The PDK used here is ASAP7 with modified .lib files: the timing, capacitance and power values were changed, while the .lef, .gds and wire RC files are unchanged. All results below are for the modified .lib, and differ from what the original PDK gives.

File: src/rtl/vm_cfg_pkg.sv
// vm_cfg_pkg: shared FSM states, register map and item-word layout for the vending-machine config bus
package vm_cfg_pkg;

  typedef enum logic [1:0] {
    IDLE,
    SETUP,
    ACCESS,
    RESP
  } state_t;

  localparam logic [14:0] MAIN_CFG_ADDR  = 15'h0000;
  localparam logic [14:0] ITEM_BASE_ADDR = 15'h0004;
  localparam int          ITEM_STRIDE    = 4;

  localparam int PRICE_LSB = 0;
  localparam int PRICE_MSB = 15;
  localparam int AVAIL_LSB = 16;
  localparam int AVAIL_MSB = 23;
  localparam int DISP_LSB  = 24;
  localparam int DISP_MSB  = 31;

  // Byte address of item n's config word
  function automatic logic [14:0] item_addr(input int unsigned n);
    return ITEM_BASE_ADDR + 15'(n * ITEM_STRIDE);
  endfunction

endpackage

File: src/rtl/vm_cfg_apb_master_if.sv
// vm_cfg_apb_master_if: command, response and APB signals of the config requester
interface vm_cfg_apb_master_if #(
  parameter int ADDR_WIDTH = 15,
  parameter int DATA_WIDTH = 32
);

  logic                  cmd_valid;
  logic                  cmd_ready;
  logic                  cmd_write;
  logic [ADDR_WIDTH-1:0] cmd_addr;
  logic [DATA_WIDTH-1:0] cmd_wdata;
  logic                  rsp_valid;
  logic                  rsp_ready;
  logic [DATA_WIDTH-1:0] rsp_rdata;
  logic                  rsp_err;
  logic [ADDR_WIDTH-1:0] paddr;
  logic                  psel;
  logic                  penable;
  logic                  pwrite;
  logic [DATA_WIDTH-1:0] pwdata;
  logic [DATA_WIDTH-1:0] prdata;
  logic                  pready;
  logic                  cfg_mode;

  modport master (
    input  cmd_valid, cmd_write, cmd_addr, cmd_wdata, rsp_ready, prdata, pready,
    output cmd_ready, rsp_valid, rsp_rdata, rsp_err, paddr, psel, penable, pwrite, pwdata, cfg_mode
  );

  modport slave (
    output cmd_valid, cmd_write, cmd_addr, cmd_wdata, rsp_ready, prdata, pready,
    input  cmd_ready, rsp_valid, rsp_rdata, rsp_err, paddr, psel, penable, pwrite, pwdata, cfg_mode
  );

endinterface

File: src/rtl/vm_cfg_apb_master.sv
// vm_cfg_apb_master: single-beat APB requester for config traffic; VM_APB_TIMEOUT_EN adds an ACCESS-phase timeout
module vm_cfg_apb_master
  import vm_cfg_pkg::*;
#(
  parameter int ADDR_WIDTH     = 15,
  parameter int DATA_WIDTH     = 32,
  parameter int TIMEOUT_CYCLES = 64
) (
  input logic                 pclk,
  input logic                 prstn,
  vm_cfg_apb_master_if.master bus
);

  state_t                state, state_nx;
  logic [ADDR_WIDTH-1:0] paddr_nx;
  logic [DATA_WIDTH-1:0] pwdata_nx, rsp_rdata_nx;
  logic                  pwrite_nx, psel_nx, penable_nx, cfg_mode_nx, rsp_valid_nx, rsp_err_nx;
  logic                  timeout;

`ifdef VM_APB_TIMEOUT_EN
  localparam int TW = $clog2(TIMEOUT_CYCLES + 1);
  logic [TW-1:0] tcnt;
  // Count ACCESS cycles without pready, restarting at every SETUP
  always_ff @(posedge pclk or negedge prstn)
    if (!prstn) tcnt <= '0;
    else if (state == SETUP) tcnt <= '0;
    else if (state == ACCESS && !bus.pready) tcnt <= tcnt + 1'b1;
  assign timeout = state == ACCESS && !bus.pready && tcnt == TW'(TIMEOUT_CYCLES - 1);
`else
  assign timeout = 1'b0;
`endif

  assign bus.cmd_ready = state == IDLE;

  // Next state and next values of every registered output
  always_comb begin
    state_nx     = state;
    paddr_nx     = bus.paddr;
    pwdata_nx    = bus.pwdata;
    pwrite_nx    = bus.pwrite;
    psel_nx      = 1'b0;
    penable_nx   = 1'b0;
    cfg_mode_nx  = 1'b0;
    rsp_valid_nx = bus.rsp_valid;
    rsp_rdata_nx = bus.rsp_rdata;
    rsp_err_nx   = bus.rsp_err;
    case (state)
      IDLE:
        if (bus.cmd_valid) begin
          paddr_nx  = bus.cmd_addr;
          pwdata_nx = bus.cmd_wdata;
          pwrite_nx = bus.cmd_write;
          if (bus.cmd_addr[1:0] != 2'b00) begin
            state_nx     = RESP;
            rsp_valid_nx = 1'b1;
            rsp_err_nx   = 1'b1;
            rsp_rdata_nx = '0;
          end else begin
            state_nx    = SETUP;
            psel_nx     = 1'b1;
            cfg_mode_nx = 1'b1;
          end
        end
      SETUP: begin
        state_nx    = ACCESS;
        psel_nx     = 1'b1;
        penable_nx  = 1'b1;
        cfg_mode_nx = 1'b1;
      end
      ACCESS:
        if (bus.pready || timeout) begin
          state_nx     = RESP;
          rsp_valid_nx = 1'b1;
          rsp_err_nx   = !bus.pready;
          rsp_rdata_nx = (bus.pready && !bus.pwrite) ? bus.prdata : '0;
        end else begin
          psel_nx     = 1'b1;
          penable_nx  = 1'b1;
          cfg_mode_nx = 1'b1;
        end
      RESP:
        if (bus.rsp_ready) begin
          state_nx     = IDLE;
          rsp_valid_nx = 1'b0;
        end
      default: state_nx = IDLE;
    endcase
  end

  // State and output registers; reset drops the bus immediately
  always_ff @(posedge pclk or negedge prstn)
    if (!prstn) begin
      state         <= IDLE;
      bus.paddr     <= '0;
      bus.pwdata    <= '0;
      bus.pwrite    <= 1'b0;
      bus.psel      <= 1'b0;
      bus.penable   <= 1'b0;
      bus.cfg_mode  <= 1'b0;
      bus.rsp_valid <= 1'b0;
      bus.rsp_rdata <= '0;
      bus.rsp_err   <= 1'b0;
    end else begin
      state         <= state_nx;
      bus.paddr     <= paddr_nx;
      bus.pwdata    <= pwdata_nx;
      bus.pwrite    <= pwrite_nx;
      bus.psel      <= psel_nx;
      bus.penable   <= penable_nx;
      bus.cfg_mode  <= cfg_mode_nx;
      bus.rsp_valid <= rsp_valid_nx;
      bus.rsp_rdata <= rsp_rdata_nx;
      bus.rsp_err   <= rsp_err_nx;
    end

endmodule
File: src/flat_wrapper.sv
// flat-port wrapper written by rule: the top's interface ports become plain ports
module vm_cfg_apb_master_flat import vm_cfg_pkg::*;
#(
  parameter int ADDR_WIDTH     = 15,
  parameter int DATA_WIDTH     = 32,
  parameter int TIMEOUT_CYCLES = 64
)
  (pclk, prstn, bus_cmd_valid, bus_cmd_write, bus_cmd_addr, bus_cmd_wdata, bus_rsp_ready, bus_prdata, bus_pready, bus_cmd_ready, bus_rsp_valid, bus_rsp_rdata, bus_rsp_err, bus_paddr, bus_psel, bus_penable, bus_pwrite, bus_pwdata, bus_cfg_mode);
  vm_cfg_apb_master_if #(.ADDR_WIDTH(ADDR_WIDTH), .DATA_WIDTH(DATA_WIDTH)) bus_i ();
  input logic pclk;
  input logic prstn;
  input wire logic [$bits(bus_i.cmd_valid)-1:0] bus_cmd_valid;
  input wire logic [$bits(bus_i.cmd_write)-1:0] bus_cmd_write;
  input wire logic [$bits(bus_i.cmd_addr)-1:0] bus_cmd_addr;
  input wire logic [$bits(bus_i.cmd_wdata)-1:0] bus_cmd_wdata;
  input wire logic [$bits(bus_i.rsp_ready)-1:0] bus_rsp_ready;
  input wire logic [$bits(bus_i.prdata)-1:0] bus_prdata;
  input wire logic [$bits(bus_i.pready)-1:0] bus_pready;
  output wire logic [$bits(bus_i.cmd_ready)-1:0] bus_cmd_ready;
  output wire logic [$bits(bus_i.rsp_valid)-1:0] bus_rsp_valid;
  output wire logic [$bits(bus_i.rsp_rdata)-1:0] bus_rsp_rdata;
  output wire logic [$bits(bus_i.rsp_err)-1:0] bus_rsp_err;
  output wire logic [$bits(bus_i.paddr)-1:0] bus_paddr;
  output wire logic [$bits(bus_i.psel)-1:0] bus_psel;
  output wire logic [$bits(bus_i.penable)-1:0] bus_penable;
  output wire logic [$bits(bus_i.pwrite)-1:0] bus_pwrite;
  output wire logic [$bits(bus_i.pwdata)-1:0] bus_pwdata;
  output wire logic [$bits(bus_i.cfg_mode)-1:0] bus_cfg_mode;
  assign bus_i.cmd_valid = bus_cmd_valid;
  assign bus_i.cmd_write = bus_cmd_write;
  assign bus_i.cmd_addr = bus_cmd_addr;
  assign bus_i.cmd_wdata = bus_cmd_wdata;
  assign bus_i.rsp_ready = bus_rsp_ready;
  assign bus_i.prdata = bus_prdata;
  assign bus_i.pready = bus_pready;
  assign bus_cmd_ready = bus_i.cmd_ready;
  assign bus_rsp_valid = bus_i.rsp_valid;
  assign bus_rsp_rdata = bus_i.rsp_rdata;
  assign bus_rsp_err = bus_i.rsp_err;
  assign bus_paddr = bus_i.paddr;
  assign bus_psel = bus_i.psel;
  assign bus_penable = bus_i.penable;
  assign bus_pwrite = bus_i.pwrite;
  assign bus_pwdata = bus_i.pwdata;
  assign bus_cfg_mode = bus_i.cfg_mode;
  vm_cfg_apb_master #(.ADDR_WIDTH(ADDR_WIDTH), .DATA_WIDTH(DATA_WIDTH), .TIMEOUT_CYCLES(TIMEOUT_CYCLES)) u_core (.pclk(pclk), .prstn(prstn), .bus(bus_i));
endmodule
File: config.mk
export PLATFORM = asap7
export DESIGN_NAME = vm_cfg_apb_master_flat
export DESIGN_NICKNAME = d
export VERILOG_FILES = /design/src/rtl/vm_cfg_pkg.sv /design/src/rtl/vm_cfg_apb_master_if.sv /design/src/rtl/vm_cfg_apb_master.sv /design/src/flat_wrapper.sv
export SDC_FILE = /design/constraint.sdc
export NUM_CORES = 1
export LEC_CHECK = 0
export ABC_AREA = 0
export BUFFER_PORTS_ARGS = -buffer_cell BUFx2_ASAP7_75t_R
export CAP_MARGIN = 20
export CORE_UTILIZATION = 50
export CORNER = TC
export DETAILED_ROUTE_END_ITERATION = 12
export PLACE_DENSITY = 0.83
export SKIP_CTS_REPAIR_TIMING = 1
export SLEW_MARGIN = 20
export SYNTH_ARGS = -nofsm -noshare
export SYNTH_HDL_FRONTEND = slang
export SYNTH_SLANG_ARGS = --single-unit
export TC_NLDM_LIB_FILES = /design/modified/asap7sc7p5t_AO_RVT_TT_nldm_211120.lib /design/modified/asap7sc7p5t_INVBUF_RVT_TT_nldm_220122.lib /design/modified/asap7sc7p5t_OA_RVT_TT_nldm_211120.lib /design/modified/asap7sc7p5t_SIMPLE_RVT_TT_nldm_211120.lib /design/modified/asap7sc7p5t_SEQ_RVT_TT_nldm_220123.lib
File: constraint.sdc
# times in ps, capacitances in fF
create_clock -name pclk -period 660 [get_ports pclk]
set_clock_uncertainty 5 [all_clocks]
set_input_delay 165 -clock pclk [delete_from_list [all_inputs] [get_ports pclk]]
set_output_delay 165 -clock pclk [all_outputs]
set_load 3 [all_outputs]
File: asap7_excerpts/config.mk
# Some lines of asap7/config.mk
# A value set with ?= is a default, which the design's own settings replace.
export DONT_USE_CELLS          = *x1p*_ASAP7* *xp*_ASAP7*
export DONT_USE_CELLS          += SDF* ICG*
export MIN_ROUTING_LAYER       ?= M2
export MIN_CLK_ROUTING_LAYER   ?= M4
export MAX_ROUTING_LAYER       ?= M7
File: asap7_excerpts/tech.lef
# Some lines of asap7/lef/asap7_tech_1x_201209.lef
LAYER M2
  TYPE ROUTING ;
  DIRECTION HORIZONTAL ;
  WIDTH 0.018 ;
  PITCH 0.045 0.036 ;
END M2
LAYER M3
  TYPE ROUTING ;
  DIRECTION VERTICAL ;
  PITCH 0.036 ;
  WIDTH 0.018 ;
END M3
LAYER M4
  TYPE ROUTING ;
  DIRECTION HORIZONTAL ;
  PITCH 0.048 ;
  WIDTH 0.024 ;
END M4
LAYER M5
  TYPE ROUTING ;
  DIRECTION VERTICAL ;
  PITCH 0.048 ;
  WIDTH 0.024 ;
END M5
LAYER M6
  TYPE ROUTING ;
  DIRECTION HORIZONTAL ;
  PITCH 0.064 ;
  WIDTH 0.032 ;
END M6
LAYER M7
  TYPE ROUTING ;
  DIRECTION VERTICAL ;
  PITCH 0.064 ;
  WIDTH 0.032 ;
  TYPE ROUTING ;
  DIRECTION VERTICAL ;
END M7
# Some lines of asap7/lef/asap7sc7p5t_28_R_1x_220121a.lef
SITE asap7sc7p5t
  CLASS CORE ;
  SIZE 0.054 BY 0.270 ;
END asap7sc7p5t
File: asap7_excerpts/setRC.tcl
# Some lines of asap7/setRC.tcl
# kohm/um and fF/um, for estimates until the routed wires are extracted.
set_layer_rc -layer M2 -resistance 4.62311E-02 -capacitance 1.84542E-01
set_layer_rc -layer M3 -resistance 3.63251E-02 -capacitance 1.53955E-01
set_layer_rc -layer M4 -resistance 2.03083E-02 -capacitance 1.89434E-01
set_layer_rc -layer M5 -resistance 1.93005E-02 -capacitance 1.71593E-01
set_layer_rc -layer M6 -resistance 1.18619E-02 -capacitance 1.76146E-01
set_layer_rc -layer M7 -resistance 1.25311E-02 -capacitance 1.47030E-01
set_wire_rc -signal -resistance 3.23151E-02 -capacitance 1.73323E-01
set_wire_rc -clock -resistance 5.13971E-02 -capacitance 1.44549E-01
File: asap7_excerpts/modified/cells.lib
/* modified .lib (not the original values) */
/* An excerpt, not the whole library; the values are the modified ones that the flow read. It holds,
   for a selection of cell families, the type with the most total area after synthesis. It also
   covers part of the worst setup path after synthesis. Some of that path's arcs have their delay
   table, with only the index points near the path's slews and loads. Of an arc's conditions, only
   those that set its delay on the path are kept. Further tables are examples, with their first few
   index points only. Units and nominal conditions, the same in each file, are given once. Other
   cells, attributes and tables are omitted. */
/* /design/modified/asap7sc7p5t_AO_RVT_TT_nldm_211120.lib (modified) */
library (asap7sc7p5t_AO_RVT_TT_nldm_211120) {
  delay_model : table_lookup;
  capacitive_load_unit (1,ff);
  leakage_power_unit : "1pW";
  time_unit : "1ps";
  voltage_unit : "1V";
  nom_voltage : 0.7;
  lu_table_template (delay_template_7x7_x1) {
    variable_1 : input_net_transition;
    variable_2 : total_output_net_capacitance;
  }
  power_lut_template (power_template_7x7_x1) {
    variable_1 : input_transition_time;
    variable_2 : total_output_net_capacitance;
  }
  cell (AO21x1_ASAP7_75t_R) {
    area : 0.08748;
    leakage_power () {
      value : 98.2797;
    }
    pin (Y) {
      direction : output;
      function : "(A1 * A2) + (B)";
      timing () {
        related_pin : "B";
        timing_sense : positive_unate;
        timing_type : combinational;
        when : "(!A1 * A2)";
        cell_rise (delay_template_7x7_x1) {
          index_1 ("5, 10, 20, 40");
          index_2 ("0.72, 1.44");
          values ( \
            "18.4269, 22.5604", \
            "20.7896, 24.9311", \
            "24.7672, 28.9214", \
            "30.3237, 34.5437" \
          );
        }
      }
      internal_power () {
        related_pin : "B";
        when : "(!A1 * !A2)";
        rise_power (power_template_7x7_x1) {
          index_1 ("5, 10");
          index_2 ("0.72, 1.44, 2.88");
          values ( \
            "0.0909648, 0.0946134, 0.0976005", \
            "0.0872208, 0.0906633, 0.0937602" \
          );
        }
      }
    }
    pin (A1) {
      direction : input;
      capacitance : 0.483742;
    }
    pin (A2) {
      direction : input;
      capacitance : 0.495917;
    }
    pin (B) {
      direction : input;
      capacitance : 0.496541;
    }
  }
}
/* /design/modified/asap7sc7p5t_INVBUF_RVT_TT_nldm_220122.lib (modified) */
library (asap7sc7p5t_INVBUF_RVT_TT_nldm_211120) {
  lu_table_template (delay_template_7x7_x1) {
    variable_1 : input_net_transition;
    variable_2 : total_output_net_capacitance;
  }
  cell (BUFx3_ASAP7_75t_R) {
    area : 0.08748;
    leakage_power () {
      value : 210.775;
    }
    pin (Y) {
      direction : output;
      function : "A";
      timing () {
        related_pin : "A";
        timing_sense : positive_unate;
        timing_type : combinational;
        cell_rise (delay_template_7x7_x1) {
          index_1 ("10, 20, 40, 80");
          index_2 ("2.88, 5.76");
          values ( \
            "26.5242, 32.2616", \
            "30.968, 36.667", \
            "38.1738, 43.9681", \
            "47.951, 53.799" \
          );
        }
      }
    }
    pin (A) {
      direction : input;
      capacitance : 0.59811;
    }
  }
  cell (INVx1_ASAP7_75t_R) {
    area : 0.04374;
    leakage_power () {
      value : 68.5528;
    }
    pin (Y) {
      direction : output;
      function : "!A";
      timing () {
        related_pin : "A";
        timing_sense : negative_unate;
        timing_type : combinational;
        cell_rise (delay_template_7x7_x1) {
          index_1 ("5, 10, 20");
          index_2 ("0.72, 1.44");
          values ( \
            "8.70301, 12.4", \
            "10.9612, 14.636", \
            "14.6074, 19.2384" \
          );
        }
      }
    }
    pin (A) {
      direction : input;
      capacitance : 0.502142;
    }
  }
}
/* /design/modified/asap7sc7p5t_OA_RVT_TT_nldm_211120.lib (modified) */
library (asap7sc7p5t_OA_RVT_TT_nldm_211120) {
  lu_table_template (delay_template_7x7_x1) {
    variable_1 : input_net_transition;
    variable_2 : total_output_net_capacitance;
  }
  cell (OA21x2_ASAP7_75t_R) {
    area : 0.10206;
    leakage_power () {
      value : 165.374;
    }
    pin (Y) {
      direction : output;
      function : "(A1 * B) + (A2 * B)";
      timing () {
        related_pin : "A1";
        timing_sense : positive_unate;
        timing_type : combinational;
        cell_rise (delay_template_7x7_x1) {
          index_1 ("5, 10");
          index_2 ("1.44, 2.88, 5.76");
          values ( \
            "21.2452, 24.9598, 31.4071", \
            "22.7771, 26.4892, 32.9284" \
          );
        }
      }
    }
    pin (A1) {
      direction : input;
      capacitance : 0.521403;
    }
    pin (A2) {
      direction : input;
      capacitance : 0.549798;
    }
    pin (B) {
      direction : input;
      capacitance : 0.538295;
    }
  }
}
/* /design/modified/asap7sc7p5t_SIMPLE_RVT_TT_nldm_211120.lib (modified) */
library (asap7sc7p5t_SIMPLE_RVT_TT_nldm_211120) {
  lu_table_template (delay_template_7x7_x1) {
    variable_1 : input_net_transition;
    variable_2 : total_output_net_capacitance;
  }
  power_lut_template (power_template_7x7_x1) {
    variable_1 : input_transition_time;
    variable_2 : total_output_net_capacitance;
  }
  cell (AND2x2_ASAP7_75t_R) {
    area : 0.08748;
    leakage_power () {
      value : 175.25;
    }
    pin (Y) {
      direction : output;
      function : "(A * B)";
      timing () {
        related_pin : "B";
        timing_sense : positive_unate;
        timing_type : combinational;
        cell_rise (delay_template_7x7_x1) {
          index_1 ("20, 40");
          index_2 ("1.44, 2.88");
          values ( \
            "35.1715, 40.3966", \
            "42.611, 47.9638" \
          );
        }
      }
      internal_power () {
        related_pin : "B";
        rise_power (power_template_7x7_x1) {
          index_1 ("5, 10");
          index_2 ("1.44, 2.88");
          values ( \
            "0.148832, 0.15557", \
            "0.145958, 0.152622" \
          );
        }
      }
    }
    pin (A) {
      direction : input;
      capacitance : 0.410827;
    }
    pin (B) {
      direction : input;
      capacitance : 0.447374;
    }
  }
  cell (AND3x1_ASAP7_75t_R) {
    area : 0.08748;
    pin (Y) {
      direction : output;
      function : "(A * B * C)";
      timing () {
        related_pin : "C";
        timing_sense : positive_unate;
        timing_type : combinational;
        cell_rise (delay_template_7x7_x1) {
          index_1 ("5, 10");
          index_2 ("1.44, 2.88");
          values ( \
            "39.4934, 48.9385", \
            "40.919, 50.3522" \
          );
        }
      }
    }
    pin (A) {
      direction : input;
      capacitance : 0.501292;
    }
    pin (B) {
      direction : input;
      capacitance : 0.470063;
    }
    pin (C) {
      direction : input;
      capacitance : 0.469446;
    }
  }
  cell (NAND2x1_ASAP7_75t_R) {
    area : 0.08748;
    leakage_power () {
      value : 114.044;
    }
    pin (Y) {
      direction : output;
      function : "(!A) + (!B)";
      timing () {
        related_pin : "A";
        timing_sense : negative_unate;
        timing_type : combinational;
        cell_rise (delay_template_7x7_x1) {
          index_1 ("5, 10, 20");
          index_2 ("0.72, 1.44, 2.88");
          values ( \
            "14.0091, 18.0108, 25.8158", \
            "16.3249, 20.4579, 28.2369", \
            "21.2634, 25.3186, 33.1939" \
          );
        }
      }
    }
    pin (A) {
      direction : input;
      capacitance : 0.81195;
    }
    pin (B) {
      direction : input;
      capacitance : 0.812071;
    }
  }
  cell (NOR2x1_ASAP7_75t_R) {
    area : 0.08748;
    leakage_power () {
      value : 104.22;
    }
    pin (Y) {
      direction : output;
      function : "(!A * !B)";
      timing () {
        related_pin : "A";
        timing_sense : negative_unate;
        timing_type : combinational;
        cell_rise (delay_template_7x7_x1) {
          index_1 ("5, 10");
          index_2 ("0.72, 1.44, 2.88");
          values ( \
            "9.21118, 11.9957, 17.4812", \
            "10.7035, 13.51, 19.024" \
          );
        }
      }
    }
    pin (A) {
      direction : input;
      capacitance : 0.841142;
    }
    pin (B) {
      direction : input;
      capacitance : 0.854431;
    }
  }
  cell (OR2x2_ASAP7_75t_R) {
    area : 0.08748;
    leakage_power () {
      value : 100.625;
    }
    pin (Y) {
      direction : output;
      function : "(A) + (B)";
      timing () {
        related_pin : "A";
        timing_sense : positive_unate;
        timing_type : combinational;
        cell_rise (delay_template_7x7_x1) {
          index_1 ("5, 10");
          index_2 ("1.44, 2.88, 5.76");
          values ( \
            "16.6342, 19.6673, 25.0932", \
            "18.2203, 21.2677, 26.6961" \
          );
        }
      }
    }
    pin (A) {
      direction : input;
      capacitance : 0.456045;
    }
    pin (B) {
      direction : input;
      capacitance : 0.468688;
    }
  }
  cell (TIEHIx1_ASAP7_75t_R) {
    area : 0.04374;
    leakage_power () {
      value : 0.63132;
    }
    pin (H) {
      direction : output;
      function : "1";
    }
  }
}
/* /design/modified/asap7sc7p5t_SEQ_RVT_TT_nldm_220123.lib (modified) */
library (asap7sc7p5t_SEQ_RVT_TT_nldm_220123) {
  lu_table_template (delay_template_7x7) {
    variable_1 : input_net_transition;
    variable_2 : total_output_net_capacitance;
  }
  power_lut_template (passive_power_template_7x1) {
    variable_1 : input_transition_time;
  }
  cell (DFFASRHQNx1_ASAP7_75t_R) {
    area : 0.37908;
    leakage_power () {
      value : 274.127;
    }
    pin (QN) {
      direction : output;
      function : "IQN";
      timing () {
        related_pin : "CLK";
        timing_sense : non_unate;
        timing_type : rising_edge;
        cell_rise (delay_template_7x7) {
          index_1 ("5, 10, 20");
          index_2 ("0.72, 1.44");
          values ( \
            "78.9804, 86.9678", \
            "81.6365, 89.6212", \
            "86.8038, 94.8152" \
          );
        }
      }
    }
    pin (CLK) {
      direction : input;
      capacitance : 0.393464;
      internal_power () {
        when : "(!D * !RESETN * !SETN * !QN)";
        rise_power (passive_power_template_7x1) {
          index_1 ("5, 10, 20");
          values ( \
            "0.288375, 0.285237, 0.279966" \
          );
        }
      }
    }
    pin (D) {
      direction : input;
      capacitance : 0.477427;
    }
    pin (RESETN) {
      direction : input;
      capacitance : 0.628821;
    }
    pin (SETN) {
      direction : input;
      capacitance : 0.917532;
    }
    ff (IQN,IQNN) {
      clear : "!SETN";
      clocked_on : "CLK";
      next_state : "!D";
      preset : "!RESETN";
    }
  }
}
# results with the modified .lib
# Word level (Yosys, flattened, before mapping)
# Cells that the tools add are included.
[totals] word_cells=49 register_bits=86 input_bits=85
[classes] n_eq_ne=7 n_reduce_logical=11 muxes=22
[ops] operator="32-bit two-way mux" count=4
[ops] operator="32-bit one-hot mux with 2 select lines" count=1
[ops] operator="1-bit two-way mux" count=8
[ops] operator="2-bit two-way mux" count=4
[ops] operator="2-bit one-hot mux with 4 select lines" count=1
[ops] operator="2-bit != test (second input constant)" count=3
[ops] operator="1-bit one-hot mux with 3 select lines" count=2
[ops] operator="5-bit AND reduction" count=1
[ops] operator="2-bit equality test (second input constant)" count=2
[ops] operator="1-bit one-hot mux with 2 select lines" count=2
[ops] operator="4-bit AND reduction" count=1
[ops] operator="2-bit nonzero test" count=2
[ops] operator="3-bit AND reduction" count=1
[ops] operator="3-bit nonzero test" count=1
[ops] operator="2-bit by 1-bit equality test with 1-bit output (second input constant)" count=1
[ops] operator="1-bit logical NOT" count=2
[ops] operator="2-bit logical NOT" count=1
[ops] operator="2-bit by 1-bit != test with 1-bit output (second input constant)" count=1
[ops] operator="2-bit AND reduction" count=1
[ops] operator="1-bit logical AND" count=1

# Logic depth before layout (Yosys ltp)
[logic_depth] word_depth=5 mapped_depth=6

# Worst setup path after synthesis
# No wires, ideal clock.
[synth_path] path_type="in2reg" from="in bus_cmd_valid" to="reg, netlist name u_core.bus.paddr[0]" arrival_ps=338.1 stages=5 setup_ps=33.9 required_ps=621.1 path_slack_ps=283.1 cell_sequence="AND3x1 -> BUFx3 -> BUFx3 -> AND2x2 -> AO21x1"
[synth_via] elab_chain_len=1
[synth_rtl] element="start, declared" line="flat_wrapper.sv:12" text="input wire logic [$bits(bus_i.cmd_valid)-1:0] bus_cmd_valid;"
[synth_rtl] element="2-bit AND reduction (no source line)"
# Every way passes these cells.
# A chain may end at the register's enable or synchronous reset.

# Worst setup path in the final report
[layout_path] from="reg u_core.state[1]" to="out bus_cmd_ready"
[layout_via] elab_chain_len=1
[layout_rtl] element="start, declared" line="vm_cfg_apb_master.sv:14" text="state_t state, state_nx;"
[layout_rtl] element="start signal, assigned" line="vm_cfg_apb_master.sv:104" text="state <= state_nx;"
[layout_rtl] element="2-bit logical NOT" line="vm_cfg_apb_master.sv:33" text="assign bus.cmd_ready = state == IDLE;"
[layout_rtl] element="end, declared" line="flat_wrapper.sv:19" text="output wire logic [$bits(bus_i.cmd_ready)-1:0] bus_cmd_ready;"
# Every way passes these cells.

# The excerpt's cells in the synthesized netlist
[synth_cells_by_type] cell_type="DFFASRHQNx1" count=86 total_area_um2=32.601
[synth_cells_by_type] cell_type="AO21x1" count=50 total_area_um2=4.374
[synth_cells_by_type] cell_type="AND2x2" count=47 total_area_um2=4.112
[synth_cells_by_type] cell_type="INVx1" count=88 total_area_um2=3.849
[synth_cells_by_type] cell_type="BUFx3" count=36 total_area_um2=3.149
[synth_cells_by_type] cell_type="OA21x2" count=5 total_area_um2=0.510
[synth_cells_by_type] cell_type="AND3x1" count=2 total_area_um2=0.175
[synth_cells_by_type] cell_type="NAND2x1" count=2 total_area_um2=0.175
[synth_cells_by_type] cell_type="OR2x2" count=2 total_area_um2=0.175
[synth_cells_by_type] cell_type="NOR2x1" count=1 total_area_um2=0.087
[synth_cells_by_type] cell_type="TIEHIx1" count=1 total_area_um2=0.044
[synth_cells_by_type] cell_type="types not in the excerpt (13)" count=64 total_area_um2=7.042
[synth_cells_by_type] cell_type="all cells" count=384 total_area_um2=56.293

# Worst setup path after synthesis, arc by arc
# No wires, ideal clock.
[synth_launch] path_type="in2reg" port_arrival_ps=165.0
[synth_path_arcs] cell_type="AND3x1" arc="C->Y" edges="rise->rise" input_transition_ps=0.0 load_cap_fF=2.12 arc_delay_ps=42.5 out_arrival_ps=207.5
[synth_path_arcs] cell_type="BUFx3" arc="A->Y" edges="rise->rise" input_transition_ps=36.8 load_cap_fF=4.63 arc_delay_ps=40.5 out_arrival_ps=248.1
[synth_path_arcs] cell_type="BUFx3" arc="A->Y" edges="rise->rise" input_transition_ps=25.1 load_cap_fF=4.67 arc_delay_ps=36.4 out_arrival_ps=284.4
[synth_path_arcs] cell_type="AND2x2" arc="B->Y" edges="rise->rise" input_transition_ps=24.8 load_cap_fF=0.49 arc_delay_ps=33.5 out_arrival_ps=317.9
[synth_path_arcs] cell_type="AO21x1" arc="B->Y" edges="rise->rise" input_transition_ps=11.9 load_cap_fF=0.48 arc_delay_ps=20.1 out_arrival_ps=338.1
[synth_path_end] arrival_ps=338.1 required_ps=621.1 path_slack_ps=283.1

# results with the modified .lib
==> flow_summary.json <==
{
  "run_status": "finished, final reports clean",
  "dpl-instance-area_sq_um": 69.91,
  "ant_nets": 0,
  "clockBufferDepth": 2,
  "cts_sinks": 86,
  "synth_top_area_cell": "DFFASRHQNx1",
  "p_sw_w": 0.0002363,
  "yosysWarningCount": 1,
  "critical_path_class": "flop to primary output",
  "drt_wl_total_microns": 1161,
  "netlist_instances": 384,
  "required_ps": 490,
  "p_per_area_nw_per_um2": 9406,
  "firstDrtPassIters": 3,
  "netlist.area_leader.share_pct": 57.91,
  "vias": 4088,
  "fin_util_pct": 64.00,
  "rsz0062_at_grt": "no",
  "antenna_cells": 0,
  "fmax_ghz": 1.839,
  "io_buffer_count": 170,
  "setup_tns_ps": 0,
  "crit_arrival_ps": 374,
  "hold_viol_final": 0,
  "vdd_drop_max_v": 0.003137,
  "p_seq_share_pct": 40.9,
  "avgSynthCellArea_sq_um": 0.1466,
  "synth-seq-cells": 86,
  "n_fill_cell": 612,
  "core_sq_um": 111.5,
  "intPower_w": 0.0004345,
  "hp-class": "primary input to async pin",
  "synthesis.area_sq_um": 56.29,
  "clkLatencyLatePin_ps": 89,
  "place.gp.congestion": 0.5459,
  "die_width_microns": 12.61,
  "yosys-top-cells-area": "DFFASRHQNx1 58%, AO21x1 7.8%, AND2x2 7.3%",
  "grt_pass1_vias": 3994,
  "swShare_pct": 35.23,
  "p_leak_nw": 47.72,
  "critPathLaunchType": "flop",
  "fin_crit_sh_pct": 82.38,
  "design_area_sq_um": 71.33,
  "grt_max_degree": 62,
  "path_max_fanout": 11,
  "clk_pin_slew_worst_paths_ps": 49,
  "ys_types": 24,
  "tightest_slew_ps": 226.8,
  "gr-total-overflow": 0,
  "drt_iter0_markers": 140,
  "cts_buffers": 9,
  "drc_errors": 0,
  "grt.total_usage_pct": 9.042,
  "initial_utilization_pct": 50.51,
  "finalCriticalPeriod_ps": 543.7,
  "grt_pass1_wl_microns": 1881,
  "wl_per_cell_microns": 1.710,
  "clockPowerShare_pct": 12.1,
  "drive_above_1_share_pct": 41.76,
  "drv_slew": 0,
  "comb_power_share_pct": 47.0,
  "seq_area_frac_synth_pct": 57.91,
  "endpoint_kind": "primary output",
  "routed_via_density": 6.021,
  "dieArea_sq_um": 159.0,
  "boundaryPins": 171,
  "dp_hpwl_microns": 891.1,
  "cts_tree": "done",
  "setup_violations": 0,
  "layout.nets": 681,
  "root_buffer": "BUFx2",
  "cap_violations": 0,
  "htreeDepth": 3,
  "maxSlewHeadroom_pct": 29.13,
  "syn2layout_area_growth_pct": 26.70,
  "placementRows": 39,
  "die_y_microns": 12.61
}
==> flip-flops by register name, summed over array words and instances (netlist names) <==
signal,flops
u_core.bus.rsp_valid,1
u_core.bus.cfg_mode,1
u_core.state,2
u_core.bus.penable,1
u_core.bus.pwdata,32
u_core.bus.rsp_err,1
u_core.bus.paddr,15
u_core.bus.rsp_rdata,32
u_core.bus.pwrite,1
==> path summary, 6_finish.rpt <==
check,start,to,slack (ps),cells after the start
max in group asynchronous,prstn,u_core.bus.rsp_rdata[24],393,2
setup reg to reg,u_core.state[1],u_core.bus.pwdata[17],181,4
setup / recovery,u_core.state[1],bus_cmd_ready,116,2
min in group pclk,bus_prdata[8],u_core.bus.rsp_rdata[8],80,2
hold reg to reg,u_core.bus.pwdata[5],u_core.bus.pwdata[5],91,2
hold / removal,prstn,u_core.bus.paddr[8],77,1
==> cells in the final DEF, fill, tap and decap left out, drive strengths merged <==
master     instances
AND3               2
AO21              50
OA21               5
INV               94
OR3                1
DFFASRHQN         86
BUF              184
TIEHI             86
NAND3              1
OA211              2
AND4               1
OR2                3
OAI21              1
NOR2               1
NAND2              3
AO32              32
AO221              1
AND2              48
==> power by group through the flow <==
stage / registers, W / logic [W] / clock network (W)
floorplan: 0.000273 / 0.000276 / 0
global placement: 0.000280 / 0.000313 / 0
detailed placement: 0.000281 / 0.000316 / 0
CTS: 0.000275 / 0.000318 / 0.0000821
global route: 0.000278 / 0.000331 / 0.0000875
finish: 0.000274 / 0.000315 / 0.0000812
==> routing by layer <==
layer / part of all wire, % / GRT usage, % / vias to the layer above / routed length (microns)
M1: - / - / 1511 / -
M3: 47 / 17.02 / 323 / 545
M5: 8.8 / 5.759 / 0 / 102
M4: 10 / 3.157 / 117 / 121
M2: 34 / 19.15 / 2137 / 392
M6: 0 / 0 / 0 / 0
M7: 0 / 0 / - / 0
==> area by class of cell <==
class | instances | area, sq um | area share (%)
Clock inverter | 5 | 0.3791 | 0.5315
Timing Repair Buffer | 173 | 12.67 | 17.76
Clock buffer | 11 | 1.035 | 1.451
Inverter | 89 | 3.951 | 5.540
Tap cell | 78 | 2.274 | 3.189
Sequential cell | 86 | 32.60 | 45.71
Tie cell | 86 | 3.762 | 5.274
Multi-Input combinational cell | 151 | 14.65 | 20.54
==> logic make-up after synthesis <==
logic type	share of synthesized area (%)
AOI/OAI and AO/OA	16.21
buffers and inverters	15.98
DFF	57.91
and+or+nand+nor	9.816
other	0.07770
==> Yosys cell counts <==
library cell   n
BUFx3         36
OR2x4          1
AO32x1        32
NAND2x2        1
OAI21x1        1
AND4x2         1
AND2x2        47
OA21x2         5
AO21x1        50
TIEHIx1        1
AND2x6         1
NAND2x1        2
OR2x2          2
INVx5          1
NAND3x1        1
AO221x2        1
BUFx2         16
BUFx6f         5
OA211x2        2
DFFASRHQNx1   86
NOR2x1         1
AND3x1         2
OR3x1          1
INVx1         88
==> worst max-delay path: stages (launching register included) <==
cell and delay, ps:
DFFASRHQNx1 163, AND2x6 81, BUFx2 38
==> metrics by stage <==
step | hold slack (ps) | worst slack (ps) | total power, W | std cells
CTS | 75.30 | 111.0 | 0.0006744 | 679
global route | 68.02 | 98.57 | 0.0006966 | 679
finish | 77.12 | 116.3 | 0.0006709 | 679
detailed placement | 95.45 | 171.9 | 0.0005973 | 663
floorplan | 108.2 | 283.1 | 0.0005483 | 469
global placement | 94.75 | 178.7 | 0.0005923 | 663
Note: power is estimated with default switching activity, not from simulation.
